--- config.mk ---
export PLATFORM = asap7
export DESIGN_NAME = vga_timing_generator
export DESIGN_NICKNAME = d
export VERILOG_FILES = /design/src/rtl/vga_timing_pkg.sv /design/src/rtl/sync_delay_line.sv /design/src/rtl/vga_timing_generator.sv
export SDC_FILE = /design/constraint.sdc
export NUM_CORES = 1
export LEC_CHECK = 0
export BUFFER_PORTS_ARGS = -buffer_cell BUFx2_ASAP7_75t_R
export CORE_MARGIN = 1
export CORE_UTILIZATION = 55
export CORNER = TC
export CTS_CLUSTER_SIZE = 25
export DETAILED_ROUTE_END_ITERATION = 10
export GPL_ROUTABILITY_DRIVEN = 0
export PLACE_DENSITY = 0.81
export REMOVE_ABC_BUFFERS = 1
export SYNTH_ARGS = -nofsm -noshare
export SYNTH_HDL_FRONTEND = slang
export SYNTH_SLANG_ARGS = --single-unit
--- constraint.sdc ---
# times in ps, capacitances in fF
create_clock -name clk -period 360 [get_ports clk]
set_input_delay 18 -clock clk [delete_from_list [all_inputs] [get_ports clk]]
set_output_delay 18 -clock clk [all_outputs]
set_load 1 [all_outputs]
--- src/rtl/vga_timing_pkg.sv ---
// ============================================================================
//  Module      : vga_timing_pkg
//  Description : Default 640x480@60 timing constants, control-flag struct and
//                colour-expansion values shared by the VGA timing path.
//  Revision    : 1.0 - initial release
// ============================================================================
`default_nettype none

package vga_timing_pkg;

    localparam int c_H_VISIBLE_DEF  = 640;
    localparam int c_H_FRONT_DEF    = 16;
    localparam int c_H_SYNC_DEF     = 96;
    localparam int c_H_BACK_DEF     = 48;
    localparam int c_V_VISIBLE_DEF  = 480;
    localparam int c_V_FRONT_DEF    = 10;
    localparam int c_V_SYNC_DEF     = 2;
    localparam int c_V_BACK_DEF     = 33;
    localparam int c_PIPE_DELAY_DEF = 2;

    localparam int c_H_TOTAL_DEF = c_H_VISIBLE_DEF + c_H_FRONT_DEF + c_H_SYNC_DEF + c_H_BACK_DEF;
    localparam int c_V_TOTAL_DEF = c_V_VISIBLE_DEF + c_V_FRONT_DEF + c_V_SYNC_DEF + c_V_BACK_DEF;

    localparam int c_CNT_W = 10;

    localparam logic [1:0] c_COLOUR_WHITE = 2'b11;
    localparam logic [1:0] c_COLOUR_BLACK = 2'b00;

    // Per-pixel control flags that travel alongside the frame-buffer latency.
    typedef struct packed {
        logic de;
        logic hs_n;
        logic vs_n;
    } sync_flags_t;

    localparam sync_flags_t c_FLAGS_IDLE = '{de: 1'b0, hs_n: 1'b1, vs_n: 1'b1};

endpackage

`default_nettype wire

--- src/rtl/sync_delay_line.sv ---
// ============================================================================
//  Module      : sync_delay_line
//  Description : WIDTH x DEPTH shift register with a reset fill value;
//                DEPTH = 0 is a straight wire.
//  Revision    : 1.0 - initial release
// ============================================================================
`default_nettype none

module sync_delay_line #(
    parameter int WIDTH = 3,
    parameter int DEPTH = 2
) (
    input  logic             clk,
    input  logic             reset,
    input  logic [WIDTH-1:0] rst_val_i,
    input  logic [WIDTH-1:0] d_i,
    output logic [WIDTH-1:0] q_o
);

    generate
        if (DEPTH == 0) begin : g_bypass
            logic w_unused_bypass;
            assign w_unused_bypass = &{1'b0, clk, reset, rst_val_i};
            assign q_o = d_i;
        end else begin : g_stages
            logic [WIDTH-1:0] stage_q [DEPTH];

            always_ff @(posedge clk) begin
                if (!reset) begin
                    for (int i = 0; i < DEPTH; i++) begin
                        stage_q[i] <= rst_val_i;
                    end
                end else begin
                    stage_q[0] <= d_i;
                    for (int i = 1; i < DEPTH; i++) begin
                        stage_q[i] <= stage_q[i-1];
                    end
                end
            end

            assign q_o = stage_q[DEPTH-1];
        end
    endgenerate

endmodule

`default_nettype wire

--- src/rtl/vga_timing_generator.sv ---
// ============================================================================
//  Module      : vga_timing_generator
//  Description : VGA raster counters, latency-matched sync/RGB pin drive and
//                vblank / frame_start indications for the game logic.
//  Revision    : 1.0 - initial release
// ============================================================================
`default_nettype none

module vga_timing_generator
    import vga_timing_pkg::*;
#(
    parameter int H_VISIBLE  = c_H_VISIBLE_DEF,
    parameter int H_FRONT    = c_H_FRONT_DEF,
    parameter int H_SYNC     = c_H_SYNC_DEF,
    parameter int H_BACK     = c_H_BACK_DEF,
    parameter int V_VISIBLE  = c_V_VISIBLE_DEF,
    parameter int V_FRONT    = c_V_FRONT_DEF,
    parameter int V_SYNC     = c_V_SYNC_DEF,
    parameter int V_BACK     = c_V_BACK_DEF,
    parameter int PIPE_DELAY = c_PIPE_DELAY_DEF
) (
    input  logic               clk,
    input  logic               reset,
    input  logic               colour,
    output logic [c_CNT_W-1:0] counter_H,
    output logic [c_CNT_W-1:0] counter_V,
    output logic               hsync,
    output logic               vsync,
    output logic [1:0]         red,
    output logic [1:0]         green,
    output logic [1:0]         blue,
    output logic               vblank,
    output logic               frame_start
);

    localparam logic [c_CNT_W-1:0] c_H_LAST     = c_CNT_W'(H_VISIBLE + H_FRONT + H_SYNC + H_BACK - 1);
    localparam logic [c_CNT_W-1:0] c_V_LAST     = c_CNT_W'(V_VISIBLE + V_FRONT + V_SYNC + V_BACK - 1);
    localparam logic [c_CNT_W-1:0] c_H_VIS      = c_CNT_W'(H_VISIBLE);
    localparam logic [c_CNT_W-1:0] c_V_VIS      = c_CNT_W'(V_VISIBLE);
    localparam logic [c_CNT_W-1:0] c_HS_FIRST   = c_CNT_W'(H_VISIBLE + H_FRONT);
    localparam logic [c_CNT_W-1:0] c_HS_LAST    = c_CNT_W'(H_VISIBLE + H_FRONT + H_SYNC - 1);
    localparam logic [c_CNT_W-1:0] c_VS_FIRST   = c_CNT_W'(V_VISIBLE + V_FRONT);
    localparam logic [c_CNT_W-1:0] c_VS_LAST    = c_CNT_W'(V_VISIBLE + V_FRONT + V_SYNC - 1);

    logic [c_CNT_W-1:0] counter_H_q, counter_H_d;
    logic [c_CNT_W-1:0] counter_V_q, counter_V_d;
    logic               hsync_q, vsync_q;
    logic [1:0]         pix_q, pix_d;
    logic               frame_start_q, frame_start_d;

    sync_flags_t        w_flags;
    sync_flags_t        w_flags_dly;

    always_comb begin
        counter_H_d = counter_H_q + 1'b1;
        counter_V_d = counter_V_q;
        if (counter_H_q == c_H_LAST) begin
            counter_H_d = '0;
            counter_V_d = (counter_V_q == c_V_LAST) ? '0 : counter_V_q + 1'b1;
        end
    end

    always_comb begin
        w_flags.de   = (counter_H_q < c_H_VIS) && (counter_V_q < c_V_VIS);
        w_flags.hs_n = !((counter_H_q >= c_HS_FIRST) && (counter_H_q <= c_HS_LAST));
        w_flags.vs_n = !((counter_V_q >= c_VS_FIRST) && (counter_V_q <= c_VS_LAST));
    end

    // Flags wait here while the frame buffer fetches the matching pixel.
    sync_delay_line #(
        .WIDTH ($bits(sync_flags_t)),
        .DEPTH (PIPE_DELAY)
    ) u_sync_delay_line (
        .clk       (clk),
        .reset     (reset),
        .rst_val_i (c_FLAGS_IDLE),
        .d_i       (w_flags),
        .q_o       (w_flags_dly)
    );

    always_comb begin
        pix_d = c_COLOUR_BLACK;
        if (w_flags_dly.de && colour) begin
            pix_d = c_COLOUR_WHITE;
        end
        frame_start_d = (counter_H_d == '0) && (counter_V_d == c_V_VIS);
    end

    always_ff @(posedge clk) begin
        if (!reset) begin
            counter_H_q   <= '0;
            counter_V_q   <= '0;
            hsync_q       <= 1'b1;
            vsync_q       <= 1'b1;
            pix_q         <= c_COLOUR_BLACK;
            frame_start_q <= 1'b0;
        end else begin
            counter_H_q   <= counter_H_d;
            counter_V_q   <= counter_V_d;
            hsync_q       <= w_flags_dly.hs_n;
            vsync_q       <= w_flags_dly.vs_n;
            pix_q         <= pix_d;
            frame_start_q <= frame_start_d;
        end
    end

    assign counter_H   = counter_H_q;
    assign counter_V   = counter_V_q;
    assign hsync       = hsync_q;
    assign vsync       = vsync_q;
    assign red         = pix_q;
    assign green       = pix_q;
    assign blue        = pix_q;
    // Taken from the live counters so game logic sees blanking ahead of the pins.
    assign vblank      = (counter_V_q >= c_V_VIS);
    assign frame_start = frame_start_q;

endmodule

`default_nettype wire

# After elaboration in Yosys (flattened, before gate mapping)
# Memory sizes are Yosys's and may differ from the RTL's.
# Index checks and enable logic that the tools add are counted.
# Widths: inputs -> output; s select.
op_classes:
  add_sub_neg: 2
  n_lt_le_gt_ge: 7
  eq_ne: 3
  n_mux: 8
  bitwise_logic: 2
  n_reduce_logical: 8
op_table:
  columns: ["operator", "count"]
  rows:
  - ["$mux 10", 3]
  - ["$add 10x1->10 const B", 2]
  - ["$eq 10x10->1 const B", 2]
  - ["$ge 10x9->1 const B", 2]
  - ["$eq 10x9->1 const B", 1]
  - ["$ge 10x10->1 const B", 1]
  - ["$le 10x10->1 const B", 1]
  - ["$le 10x9->1 const B", 1]
  - ["$logic_not 10->1", 1]
  - ["$lt 10x10->1 const B", 1]
  - ["$lt 10x9->1 const B", 1]
  - ["$mux 3", 2]
  - ["$logic_and 1x1->1", 5]
  - ["$logic_not 1->1", 2]
  - ["$mux 1", 2]
  - ["$mux 2", 1]
  - ["$or 1x1->1", 2]
totals:
  register_bits: 25
  ram_bits: 6
  input_bits: 3
  output_inout_bits: 30
  word_cells: 37
  n_memories: 1
mem_list:
  columns: ["name", "words", "width", "read_ports", "rd_clocked_by_memory_dff", "wr", "line_no", "text"]
  rows:
  - ["u_sync_delay_line.g_stages.stage_q", 2, 3, 2, 0, 2, "sync_delay_line.sv:26", "logic [WIDTH-1:0] stage_q [DEPTH];"]

# Longest topological paths before layout
# Gate-level depths: netlist of the first run.
depth:
  word_depth: 5
  depth_mapped: 7
  ltp_nobuf: 6

# Modules after synthesis
# Synthesis of the first run repeated with hierarchy kept, for this count alone.
hier_totals:
  cells_unflattened: 187
  hier_area_um2: 22.234
modules_own_cells:
  columns: ["mod", "n_inst", "cells_each", "area_each_um2", "seq_area_each_um2"]
  rows:
  - ["vga_timing_generator", 1, 161, 18.808, 6.998]
  - ["sync_delay_line", 1, 26, 3.426, 1.750]

# Worst setup path after synthesis of the first run
# OpenSTA, ideal clock, no wires.
synth_timing:
  path_kind: "register to register"
  startpoint: "register counter_H_q[8] (netlist: counter_H[8])"
  endpoint: "register frame_start_q (netlist: frame_start)"
  setup_time_ps: 20.5
  t_arrival_ps: 317.5
  required_ps: 339.5
  path_slack_ps: 22.0
  path_stages_with_launch: 8
  n_path_buf: 1
  synth_period_minus_slack_ps: 338.0
  path_cell_list: "DFFHQNx1 > BUFx6f > OR4x1 > OR4x2 > XNOR2x2 > AND5x1 > AND4x1 > AND5x2"
synth_between:
  elab_chain_cells: 4
  elab_cells_between_ends: 7
  cone_classes: "1 x add/sub; 2 x eq/ne; 2 x mux; 2 x reduce/logical"
synth_rtl:
  columns: ["element", "line_no", "text"]
  rows:
  - ["from (decl)", "vga_timing_generator.sv:45", "logic [c_CNT_W-1:0] counter_H_q, counter_H_d;"]
  - ["from (signal assigned)", "vga_timing_generator.sv:98", "counter_H_q <= counter_H_d;"]
  - ["$add 10x1->10 / $eq 10x10->1 (equally long branches)", "vga_timing_generator.sv:55, vga_timing_generator.sv:57", null]
  - ["$mux 10", "vga_timing_generator.sv:57", "if (counter_H_q == c_H_LAST) begin"]
  - ["$logic_not 10->1 / $eq 10x9->1 (equally long branches)", "vga_timing_generator.sv:86", "frame_start_d = (counter_H_d == '0) && (counter_V_d == c_V_VIS);"]
  - ["$logic_and 1x1->1 (*)", "vga_timing_generator.sv:86", null]
  - ["to (signal assigned)", "vga_timing_generator.sv:103", "frame_start_q <= frame_start_d;"]
  - ["to (decl)", "vga_timing_generator.sv:49", "logic frame_start_q, frame_start_d;"]
# Every way passes the cells marked *; elsewhere a longest branch is shown, timed or not.
# A chain may end at the register's enable or synchronous reset.

# Worst setup path in the final report of the first run
layout_timing:
  startpoint: "register counter_V_q[4] (netlist: counter_V[4])"
  endpoint: "register frame_start_q (netlist: frame_start)"
layout_between:
  elab_chain_cells: 5
  elab_cells_between_ends: 6
  cone_classes: "1 x add/sub; 2 x eq/ne; 2 x mux; 1 x reduce/logical"
layout_rtl:
  columns: ["element", "line_no", "text"]
  rows:
  - ["from (decl)", "vga_timing_generator.sv:46", "logic [c_CNT_W-1:0] counter_V_q, counter_V_d;"]
  - ["from (signal assigned)", "vga_timing_generator.sv:99", "counter_V_q <= counter_V_d;"]
  - ["$add 10x1->10 / $eq 10x10->1 (equally long branches)", "vga_timing_generator.sv:59", "counter_V_d = (counter_V_q == c_V_LAST) ? '0 : counter_V_q + 1'b1;"]
  - ["$mux 10", "vga_timing_generator.sv:59", null]
  - ["$mux 10 (*)", "vga_timing_generator.sv:57", null]
  - ["$eq 10x9->1 (*)", "vga_timing_generator.sv:86", null]
  - ["$logic_and 1x1->1 (*)", "vga_timing_generator.sv:86", null]
# Marked as above.

==> results.ini, run 1 <==
[outcome]
status = finished, final reports clean

[drt]
dr_wl_m4_um = 45
wirelength_um = 380
wl_m2_um = 134
antenna_left = 0
firstDrtPassIters = 2
via_per_inst = 6.17
wl_m3_um = 188
dr.first_iter.drc_count = 33
drc = 0
routedWlPerCell_um = 1.53
vias = 1531

[final_layout]
syn2layout_area_growth_pct = 20.3
mostFrequentLayoutCell = BUFx2
design_area_um2 = 25.0
post-route-util_pct = 69.0
n_antenna_cell = 0
finalNonFillerCells = 248
drive_gt1_share_pct = 37.3
final_net_count = 206
mostFrequentLayoutCells = BUFx2, DFFHQNx1, INVx1, OR3x1
fillCellCount = 196

[sta]
relSlewSlack_pct = 70.5
tightest_slew_ps = 94.3
setup_violations = 0
clock.fmax_mhz = 2930
finClkSkew_ps = 4.52
finalCritPeriodShare_pct = 94.9
hold_viol = 0
period_minus_slack_ps = 342
rsz0062_at_grt = false
tns_ps = 0
slew_viol_final = 0

[die]
fp.dieW_um = 8.15
die_height_um = 8.15
dieArea_um2 = 66.4
rows = 22
core-area_um2 = 36.2
io_pins = 33
start_util_pct = 57.4

[setup_path]
r2r_slack_ps = 18
start_kind = flip-flop
crit_path_max_fanout = 6
crit_start = counter_V[4]
cp.required_ps = 398
path_cells = OR5x1, OR4x2, XNOR2x2, AND5x1, AND4x1, AND5x2
critPathBufInv = 0
endpoint = frame_start
critical-path-max-stage-delay_ps = 67
critical_path_class = reg -> reg
crit_cells = 6
critPathSlowestCell = DFFHQNx1
critPathCaptureType = flip-flop
r2r-start = counter_V[4]
timing.rr.end = frame_start
cp_top_family = simple AND/OR/NAND/NOR gates
crit_arrival_ps = 379
reg2reg_depth = 6

[power_and_ir_drop]
p_total_w = 0.000164
ir_drop_uv = 1840
p_leak_nw = 24.5
powerDensity_mw_per_mm2 = 6570

[global_route]
grt_overflow_total = 0
grt_use_total_pct = 7.31
grt_pass1_vias = 1444
grt_max_degree = 24
grt_first_pass_wirelength_um = 624

[job]
drv_cap = 0

[yosys]
yosys_warnings = 1
ys_seq_area_share_pct = 42.0
ys_ff_latch = 30
synthXorXnorAreaFrac_pct = 4.63
syn_inst = 164
syn_area_per_cell_um2 = 0.127
yosys.area_share.adder_pct = 0
synth_cell_type_count = 26
synthesis.area_um2 = 20.8
synth-compound-area-share_pct = 9.88
synth_comb_area_leader = simple AND/OR/NAND/NOR gates
synthSimpleGateAreaFrac_pct = 33.4

[clock_tree]
clock-sinks = 30
htreeDepth = 2
clk_latency_ps = 51
cts_tree = done
root_buffer = BUFx2
cts_setup_buffers = 0
cts_resized = 0
hold_buffers = 2
cts_made_buffers = 5
cts_buffer_depth = 2
clk_pin_slew_worst_paths_ps = 31

[placed_design]
placed_cells = 238
io_buffer_count = 32
hpwl_um = 288
dpl_cell_area_um2 = 24.2

[hold_path]
holdCritPathClass = in -> reg
hold_depth = 2

how the worst min path moves through the flow:
stage | from | endpoint
floorplan | reset | hsync
global placement | colour | blue[0]
detailed placement | colour | blue[0]
CTS | reset | hsync
global route | reset | u_sync_delay_line.g_stages.stage_q[0][3]
finish | reset | vsync
final cells by class:
class,instances,area (um^2),share of cell area (%)
Multi-Input combinational cell,96,9.96,39.8
Sequential cell,30,8.75,35.0
Timing Repair Buffer,42,3.18,12.7
Tap cell,44,1.28,5.13
Inverter,28,1.22,4.90
Clock buffer,6,0.481,1.92
Clock inverter,2,0.146,0.583
report_power, final:
group | total, W | internal [W] | switching (W)
Combinational | 0.00000798 | 0.00000384 | 0.00000412
Sequential | 0.0000999 | 0.0000991 | 0.000000880
Clock | 0.0000566 | 0.0000214 | 0.0000352
cell families after synthesis:
group,Yosys count
buf+inv,38
compound gates,19
flops,30
simple gates,71
xor+xnor,6
metal layers:
metal  vias up  track usage, %  part of all wire [%]
M7           -               0                     0
M6           0               0                     0
M5           0            2.53                   3.2
M4          18            3.41                    12
M3         102            15.1                    49
M2         790            14.7                    35
M1         621               -                     -
cell usage after synthesis:
| master | count | area share, % |
|---|---|---|
| AND2x2 | 4 | 1.7 |
| AND3x1 | 10 | 4.2 |
| AND4x1 | 6 | 2.9 |
| AND5x1 | 1 | 0.56 |
| AND5x2 | 1 | 1.4 |
| AO21x1 | 6 | 2.5 |
| AOI211x1 | 1 | 0.84 |
| AOI21x1 | 1 | 0.56 |
| BUFx2 | 8 | 2.8 |
| BUFx6f | 2 | 1.4 |
| DFFHQNx1 | 30 | 42 |
| INVx1 | 28 | 5.9 |
| NAND2x1 | 10 | 4.2 |
| NAND3x1 | 1 | 0.77 |
| NOR2x1 | 8 | 3.4 |
| NOR3x1 | 2 | 1.5 |
| OA211x2 | 5 | 2.8 |
| OA21x2 | 3 | 1.5 |
| OAI21x1 | 3 | 1.7 |
| OR2x2 | 6 | 2.5 |
| OR3x1 | 12 | 5.0 |
| OR4x1 | 7 | 3.4 |
| OR4x2 | 1 | 0.56 |
| OR5x1 | 2 | 1.1 |
| XNOR2x2 | 4 | 3.1 |
| XOR2x2 | 2 | 1.5 |
flip-flops by register name, summed over array words and instances, names as in the netlist:
name / flops
u_sync_delay_line.g_stages.stage_q: 6
blue: 1
counter_H: 10
vsync: 1
hsync: 1
counter_V: 10
frame_start: 1
stage by stage:
step           setup slack (ps)  hold slack, ps
4_1_cts                    20.2            1.74
5_1_grt                    14.4            2.10
6_report                   18.4            3.35
3_3_place_gp               25.9            38.1
2_1_floorplan              15.9            12.7
3_5_place_dp               22.3            39.0
Power figures use the tool's default switching activity.
==> inputs of run 2 (changes only) <==
--- a/config.mk
+++ b/config.mk
@@ -12,7 +12,7 @@
 export CTS_CLUSTER_SIZE = 25
 export DETAILED_ROUTE_END_ITERATION = 10
 export GPL_ROUTABILITY_DRIVEN = 0
-export PLACE_DENSITY = 0.81
+export PLACE_DENSITY = 0.87
 export REMOVE_ABC_BUFFERS = 1
 export SYNTH_ARGS = -nofsm -noshare
 export SYNTH_HDL_FRONTEND = slang
==> constraint.sdc (replaced) <==
# times in ps, capacitances in fF
create_clock -name clk -period 370 [get_ports clk]
set_input_delay 18.5 -clock clk [delete_from_list [all_inputs] [get_ports clk]]
set_output_delay 18.5 -clock clk [all_outputs]
set_load 1 [all_outputs]
==> results.ini, run 2 (synthesis results as in run 1) <==
[outcome]
status = finished, final reports clean

[drt]
via_per_inst = 6.14  ; -0.59%
vias = 1522  ; -0.59%
dr.first_iter.drc_count = 8  ; -76%
antenna_left = 0  ; unchanged
routedWlPerCell_um = 1.56  ; +2.1%
drc = 0  ; unchanged
wirelength_um = 388  ; +2.1%
firstDrtPassIters = 2  ; unchanged

[sta]
slew_viol_final = 0  ; unchanged
tns_ps = 0  ; unchanged
tightest_slew_ps = 91.8  ; -2.45 ps
clock.fmax_mhz = 2930  ; +0.11%
period_minus_slack_ps = 341  ; -0.369 ps
hold_viol = 0  ; unchanged
relSlewSlack_pct = 71.3  ; +0.76 points
worst_slack_ps = 28.7  ; +10.4 ps
finClkSkew_ps = 4.69  ; +0.171 ps
rsz0062_at_grt = false
finalCritPeriodShare_pct = 92.2  ; -2.7 points
setup_violations = 0  ; unchanged

[setup_path]
path_cells = OR3x1, OR4x2, XNOR2x2, AND5x1, AND4x1, AND5x2
critical-path-max-stage-delay_ps = 71  ; +4 ps
cp.required_ps = 409  ; +12 ps
r2r-start = counter_H[0]
timing.rr.end = frame_start
r2r_slack_ps = 29  ; +10 ps
crit_arrival_ps = 381  ; about the same
critical_path_class = reg -> reg
reg2reg_depth = 6  ; unchanged
start_kind = flip-flop
critPathCaptureType = flip-flop
crit_path_max_fanout = 6  ; unchanged
critPathSlowestCell = DFFHQNx1

[global_route]
grt_use_total_pct = 7.50  ; +0.19 points
grt_max_degree = 24  ; unchanged
grt_pass1_vias = 1421  ; -1.6%
grt_first_pass_wirelength_um = 630  ; +0.96%
grt_overflow_total = 0  ; unchanged

[hold_path]
whs_endpoint = u_sync_delay_line.g_stages.stage_q[0][4]
hp-start = reset
holdCritPathClass = in -> reg
hold_depth = 2  ; unchanged

[clock_tree]
cts_setup_buffers = 0  ; unchanged
cts_buffer_depth = 2  ; unchanged
root_buffer = BUFx2
clk_pin_slew_worst_paths_ps = 31  ; about the same
clk_latency_ps = 52  ; about the same
cts_made_buffers = 5  ; unchanged
hold_buffers = 2  ; unchanged
cts_tree = done
clock-sinks = 30  ; unchanged
cts_resized = 0  ; unchanged
htreeDepth = 2  ; unchanged

[final_layout]
drive_gt1_share_pct = 37.3  ; unchanged
final_net_count = 206  ; unchanged
mostFrequentLayoutCell = BUFx2
n_antenna_cell = 0  ; unchanged
syn2layout_area_growth_pct = 22.6
mostFrequentLayoutCells = BUFx2, DFFHQNx1, INVx1, OR3x1

[die]
dieArea_um2 = 66.4  ; unchanged
rows = 22  ; unchanged
start_util_pct = 57.4  ; unchanged
core-area_um2 = 36.2  ; unchanged
die_height_um = 8.15  ; unchanged
fp.dieW_um = 8.15  ; unchanged
io_pins = 33  ; unchanged

[placed_design]
io_buffer_count = 32  ; unchanged
hpwl_um = 296  ; +2.5%
pre_cts_slack_ps = 32.1  ; +9.83 ps

[power_and_ir_drop]
p_leak_nw = 25.5  ; +3.9%
ir_drop_uv = 2870  ; +56%
powerDensity_mw_per_mm2 = 7680  ; +17%

[job]
drv_cap = 0  ; unchanged

run 2: changes by cell type in the layout (fill, tap and decap cells not counted), sizes merged:
cell  change
BUF       +2
INV       -2
run 2: worst max-delay path, delay by kind of cell (launching register included):
family	cells	cell delay, ps
flip-flops	1	71
XOR/XNOR	1	35
AND/OR/NAND/NOR	5	221
run 2: area by class of cell:
cell class	instances	area, um^2
sequential	30	8.75
fill	188	10.7
multi-input combinational	96	9.96
inverter	28	1.22
tap	44	1.28
clock buffer	8	1.12
timing repair buffer	42	3.18
run 2: layer usage:
metal	vias to the layer above	wire length (um)	track usage, %
M1	621	-	-
M2	770	137	15.4
M3	109	186	14.7
M4	22	49	3.90
M5	0	14	2.79
M6	0	0	0
M7	-	0	0
run 2: through the flow:
stage / hold slack [ps] / total power (W) / area, um^2 / instances / utilization [%]
5_1_grt: 3.48 / 0.000199 / 25.5 / 248 / 70.4
3_5_place_dp: 38.9 / 0.000109 / 24.2 / 238 / 66.9
2_1_floorplan: 13.2 / 0.000105 / 19.9 / 154 / -
4_1_cts: 2.81 / 0.000196 / 25.5 / 248 / 70.4
3_3_place_gp: 38.5 / 0.000108 / 24.2 / 238 / 66.9
6_report: 3.64 / 0.000196 / 25.5 / 248 / 70.4
run 2: report_power, final:
part | switching [W] | internal, W
Sequential | 0.00000112 | 0.0000964
Combinational | 0.00000369 | 0.00000347
Clock | 0.0000346 | 0.0000566
Total | 0.0000394 | 0.000156
run 2: how the worst max path moves through the flow:
stage | start | to | slack, ps
6_report | counter_H[0] | frame_start | 29
3_5_place_dp | counter_V[4] | frame_start | 32
2_1_floorplan | counter_H[4] | frame_start | 26
4_1_cts | counter_H[0] | frame_start | 31
5_1_grt | counter_H[0] | frame_start | 25
3_3_place_gp | counter_V[4] | frame_start | 36
==> inputs of run 3 (changes only) <==
--- a/config.mk
+++ b/config.mk
@@ -6,7 +6,7 @@
 export NUM_CORES = 1
 export LEC_CHECK = 0
 export BUFFER_PORTS_ARGS = -buffer_cell BUFx2_ASAP7_75t_R
-export CORE_MARGIN = 1
+export CORE_MARGIN = 1.5
 export CORE_UTILIZATION = 55
 export CORNER = TC
 export CTS_CLUSTER_SIZE = 25
==> results.ini, run 3 (synthesis results as in run 1) <==
[outcome]
status = finished, final reports clean

[global_route]
grt_pass1_vias = 1534  ; +8.0%
grt_max_degree = 24  ; unchanged
grt_first_pass_wirelength_um = 694  ; +10%
grt_overflow_total = 0  ; unchanged
grt_use_total_pct = 6.30  ; -1.2 points

[drt]
wl_m3_um = 203  ; +9.1%
dr_wl_m4_um = 44  ; -10%
top_layer_used = M5
firstDrtPassIters = 3  ; +1
drc = 0  ; unchanged
dr.first_iter.drc_count = 23  ; +15
wl_m2_um = 154  ; +12%
via_per_inst = 6.15  ; +0.26%
vias = 1526  ; +0.26%
wirelength_um = 414  ; +6.7%
antenna_left = 0  ; unchanged
routedWlPerCell_um = 1.67  ; +6.7%

[die]
core-area_um2 = 36.2  ; unchanged
fp.dieW_um = 9.15  ; +12%
die_height_um = 9.15  ; +12%
dieArea_um2 = 83.7  ; +26%
rows = 22  ; unchanged
io_pins = 33  ; unchanged
start_util_pct = 57.4  ; unchanged

[final_layout]
n_antenna_cell = 0  ; unchanged
mostFrequentLayoutCell = BUFx2
drive_gt1_share_pct = 37.3  ; unchanged
fillCellCount = 199  ; +5.9%
register_area_um2 = 8.75  ; unchanged
post-route-util_pct = 70.4  ; unchanged
syn2layout_area_growth_pct = 22.6  ; unchanged
mostFrequentLayoutCells = BUFx2, DFFHQNx1, INVx1, OR3x1
multi_input_area_um2 = 9.96  ; unchanged
final_net_count = 206  ; unchanged

[hold_path]
hp-start = reset
hold_depth = 2  ; unchanged
holdCritPathClass = in -> reg
whs_endpoint = u_sync_delay_line.g_stages.stage_q[0][3]

[sta]
tightest_slew_ps = 93.1  ; +1.26 ps
relSlewSlack_pct = 70.9  ; -0.39 points
period_minus_slack_ps = 346  ; +4.26 ps
hold_viol = 0  ; unchanged
clock.fmax_mhz = 2890  ; -1.2%
finClkSkew_ps = 4.86  ; +0.176 ps
slew_viol_final = 0  ; unchanged
rsz0062_at_grt = false
finalCritPeriodShare_pct = 93.4  ; +1.2 points
holdWs_ps = 5.37  ; +1.73 ps
tns_ps = 0  ; unchanged
setup_violations = 0  ; unchanged

[clock_tree]
cts_buffer_depth = 2  ; unchanged
clock-sinks = 30  ; unchanged
cts_setup_buffers = 0  ; unchanged
htreeDepth = 2  ; unchanged
clk_latency_ps = 51  ; about the same
clk_pin_slew_worst_paths_ps = 31  ; about the same
hold_buffers = 2  ; unchanged
cts_tree = done
cts_resized = 0  ; unchanged
cts_made_buffers = 5  ; unchanged
root_buffer = BUFx2

[setup_path]
r2r_slack_ps = 24  ; -4 ps
cp.required_ps = 408  ; -2 ps
start_kind = flip-flop
critPathCaptureType = flip-flop
reg2reg_depth = 6  ; unchanged
timing.rr.end = frame_start
crit_arrival_ps = 383  ; +3 ps
critical_path_class = reg -> reg
crit_path_max_fanout = 6  ; unchanged
r2r-start = counter_H[0]

[placed_design]
io_buffer_count = 32  ; unchanged
hpwl_um = 322  ; +9.0%

[job]
drv_cap = 0  ; unchanged

[power_and_ir_drop]
powerDensity_mw_per_mm2 = 7670  ; -0.12%
p_leak_nw = 25.5  ; unchanged
ir_drop_uv = 2660  ; -7.3%

run 3: cell counts in the layout (fill, tap and decap cells not counted):
Identical to the previous run, type by type.
run 3: how the worst max path moves through the flow:
stage,start,to,slack [ps],cells past startpoint
after global routing,counter_H[0],frame_start,15,6
after global placement,counter_V[4],frame_start,36,6
after detailed placement,counter_H[0],frame_start,29,6
after floorplan,counter_H[4],frame_start,26,6
after CTS,counter_H[0],frame_start,26,6
final,counter_H[0],frame_start,24,6
run 3: layout make-up:
| type | count | area share (%) |
|---|---|---|
| inverter | 28 | 4.80 |
| tap | 44 | 5.03 |
| sequential | 30 | 34.3 |
| clock buffer | 8 | 4.40 |
| multi-input combinational | 96 | 39.0 |
| timing repair buffer | 42 | 12.5 |
run 3: per-layer routing:
layer | GRT usage, % | vias to the layer above
M7 | 0 | -
M6 | 0 | 0
M5 | 2.07 | 0
M4 | 3.24 | 17
M3 | 12.6 | 103
M2 | 12.8 | 785
M1 | - | 621
run 3: power breakdown:
| group | total [W] | switching (W) | leakage [nW] | internal (W) |
|---|---|---|---|---|
| logic | 0.00000723 | 0.00000374 | 17.4 | 0.00000347 |
| registers | 0.0000975 | 0.00000110 | 6.56 | 0.0000964 |
| clock network | 0.0000909 | 0.0000343 | 1.50 | 0.0000566 |
run 3: worst max-delay path: stages, from the launching register on:
cell,delay [ps]
DFFHQNx1,71
OR3x1,48
OR4x2,58
XNOR2x2,36
AND5x1,42
AND4x1,35
AND5x2,41
run 3: metrics by stage:
step,setup slack [ps],std cells,total power [W],instance area [um^2]
after floorplan,25.9,154,0.000105,19.9
after global placement,36.0,238,0.000108,24.2
after detailed placement,29.0,238,0.000109,24.2
after CTS,25.9,248,0.000196,25.5
after global routing,15.4,248,0.000199,25.5
final,24.5,248,0.000196,25.5
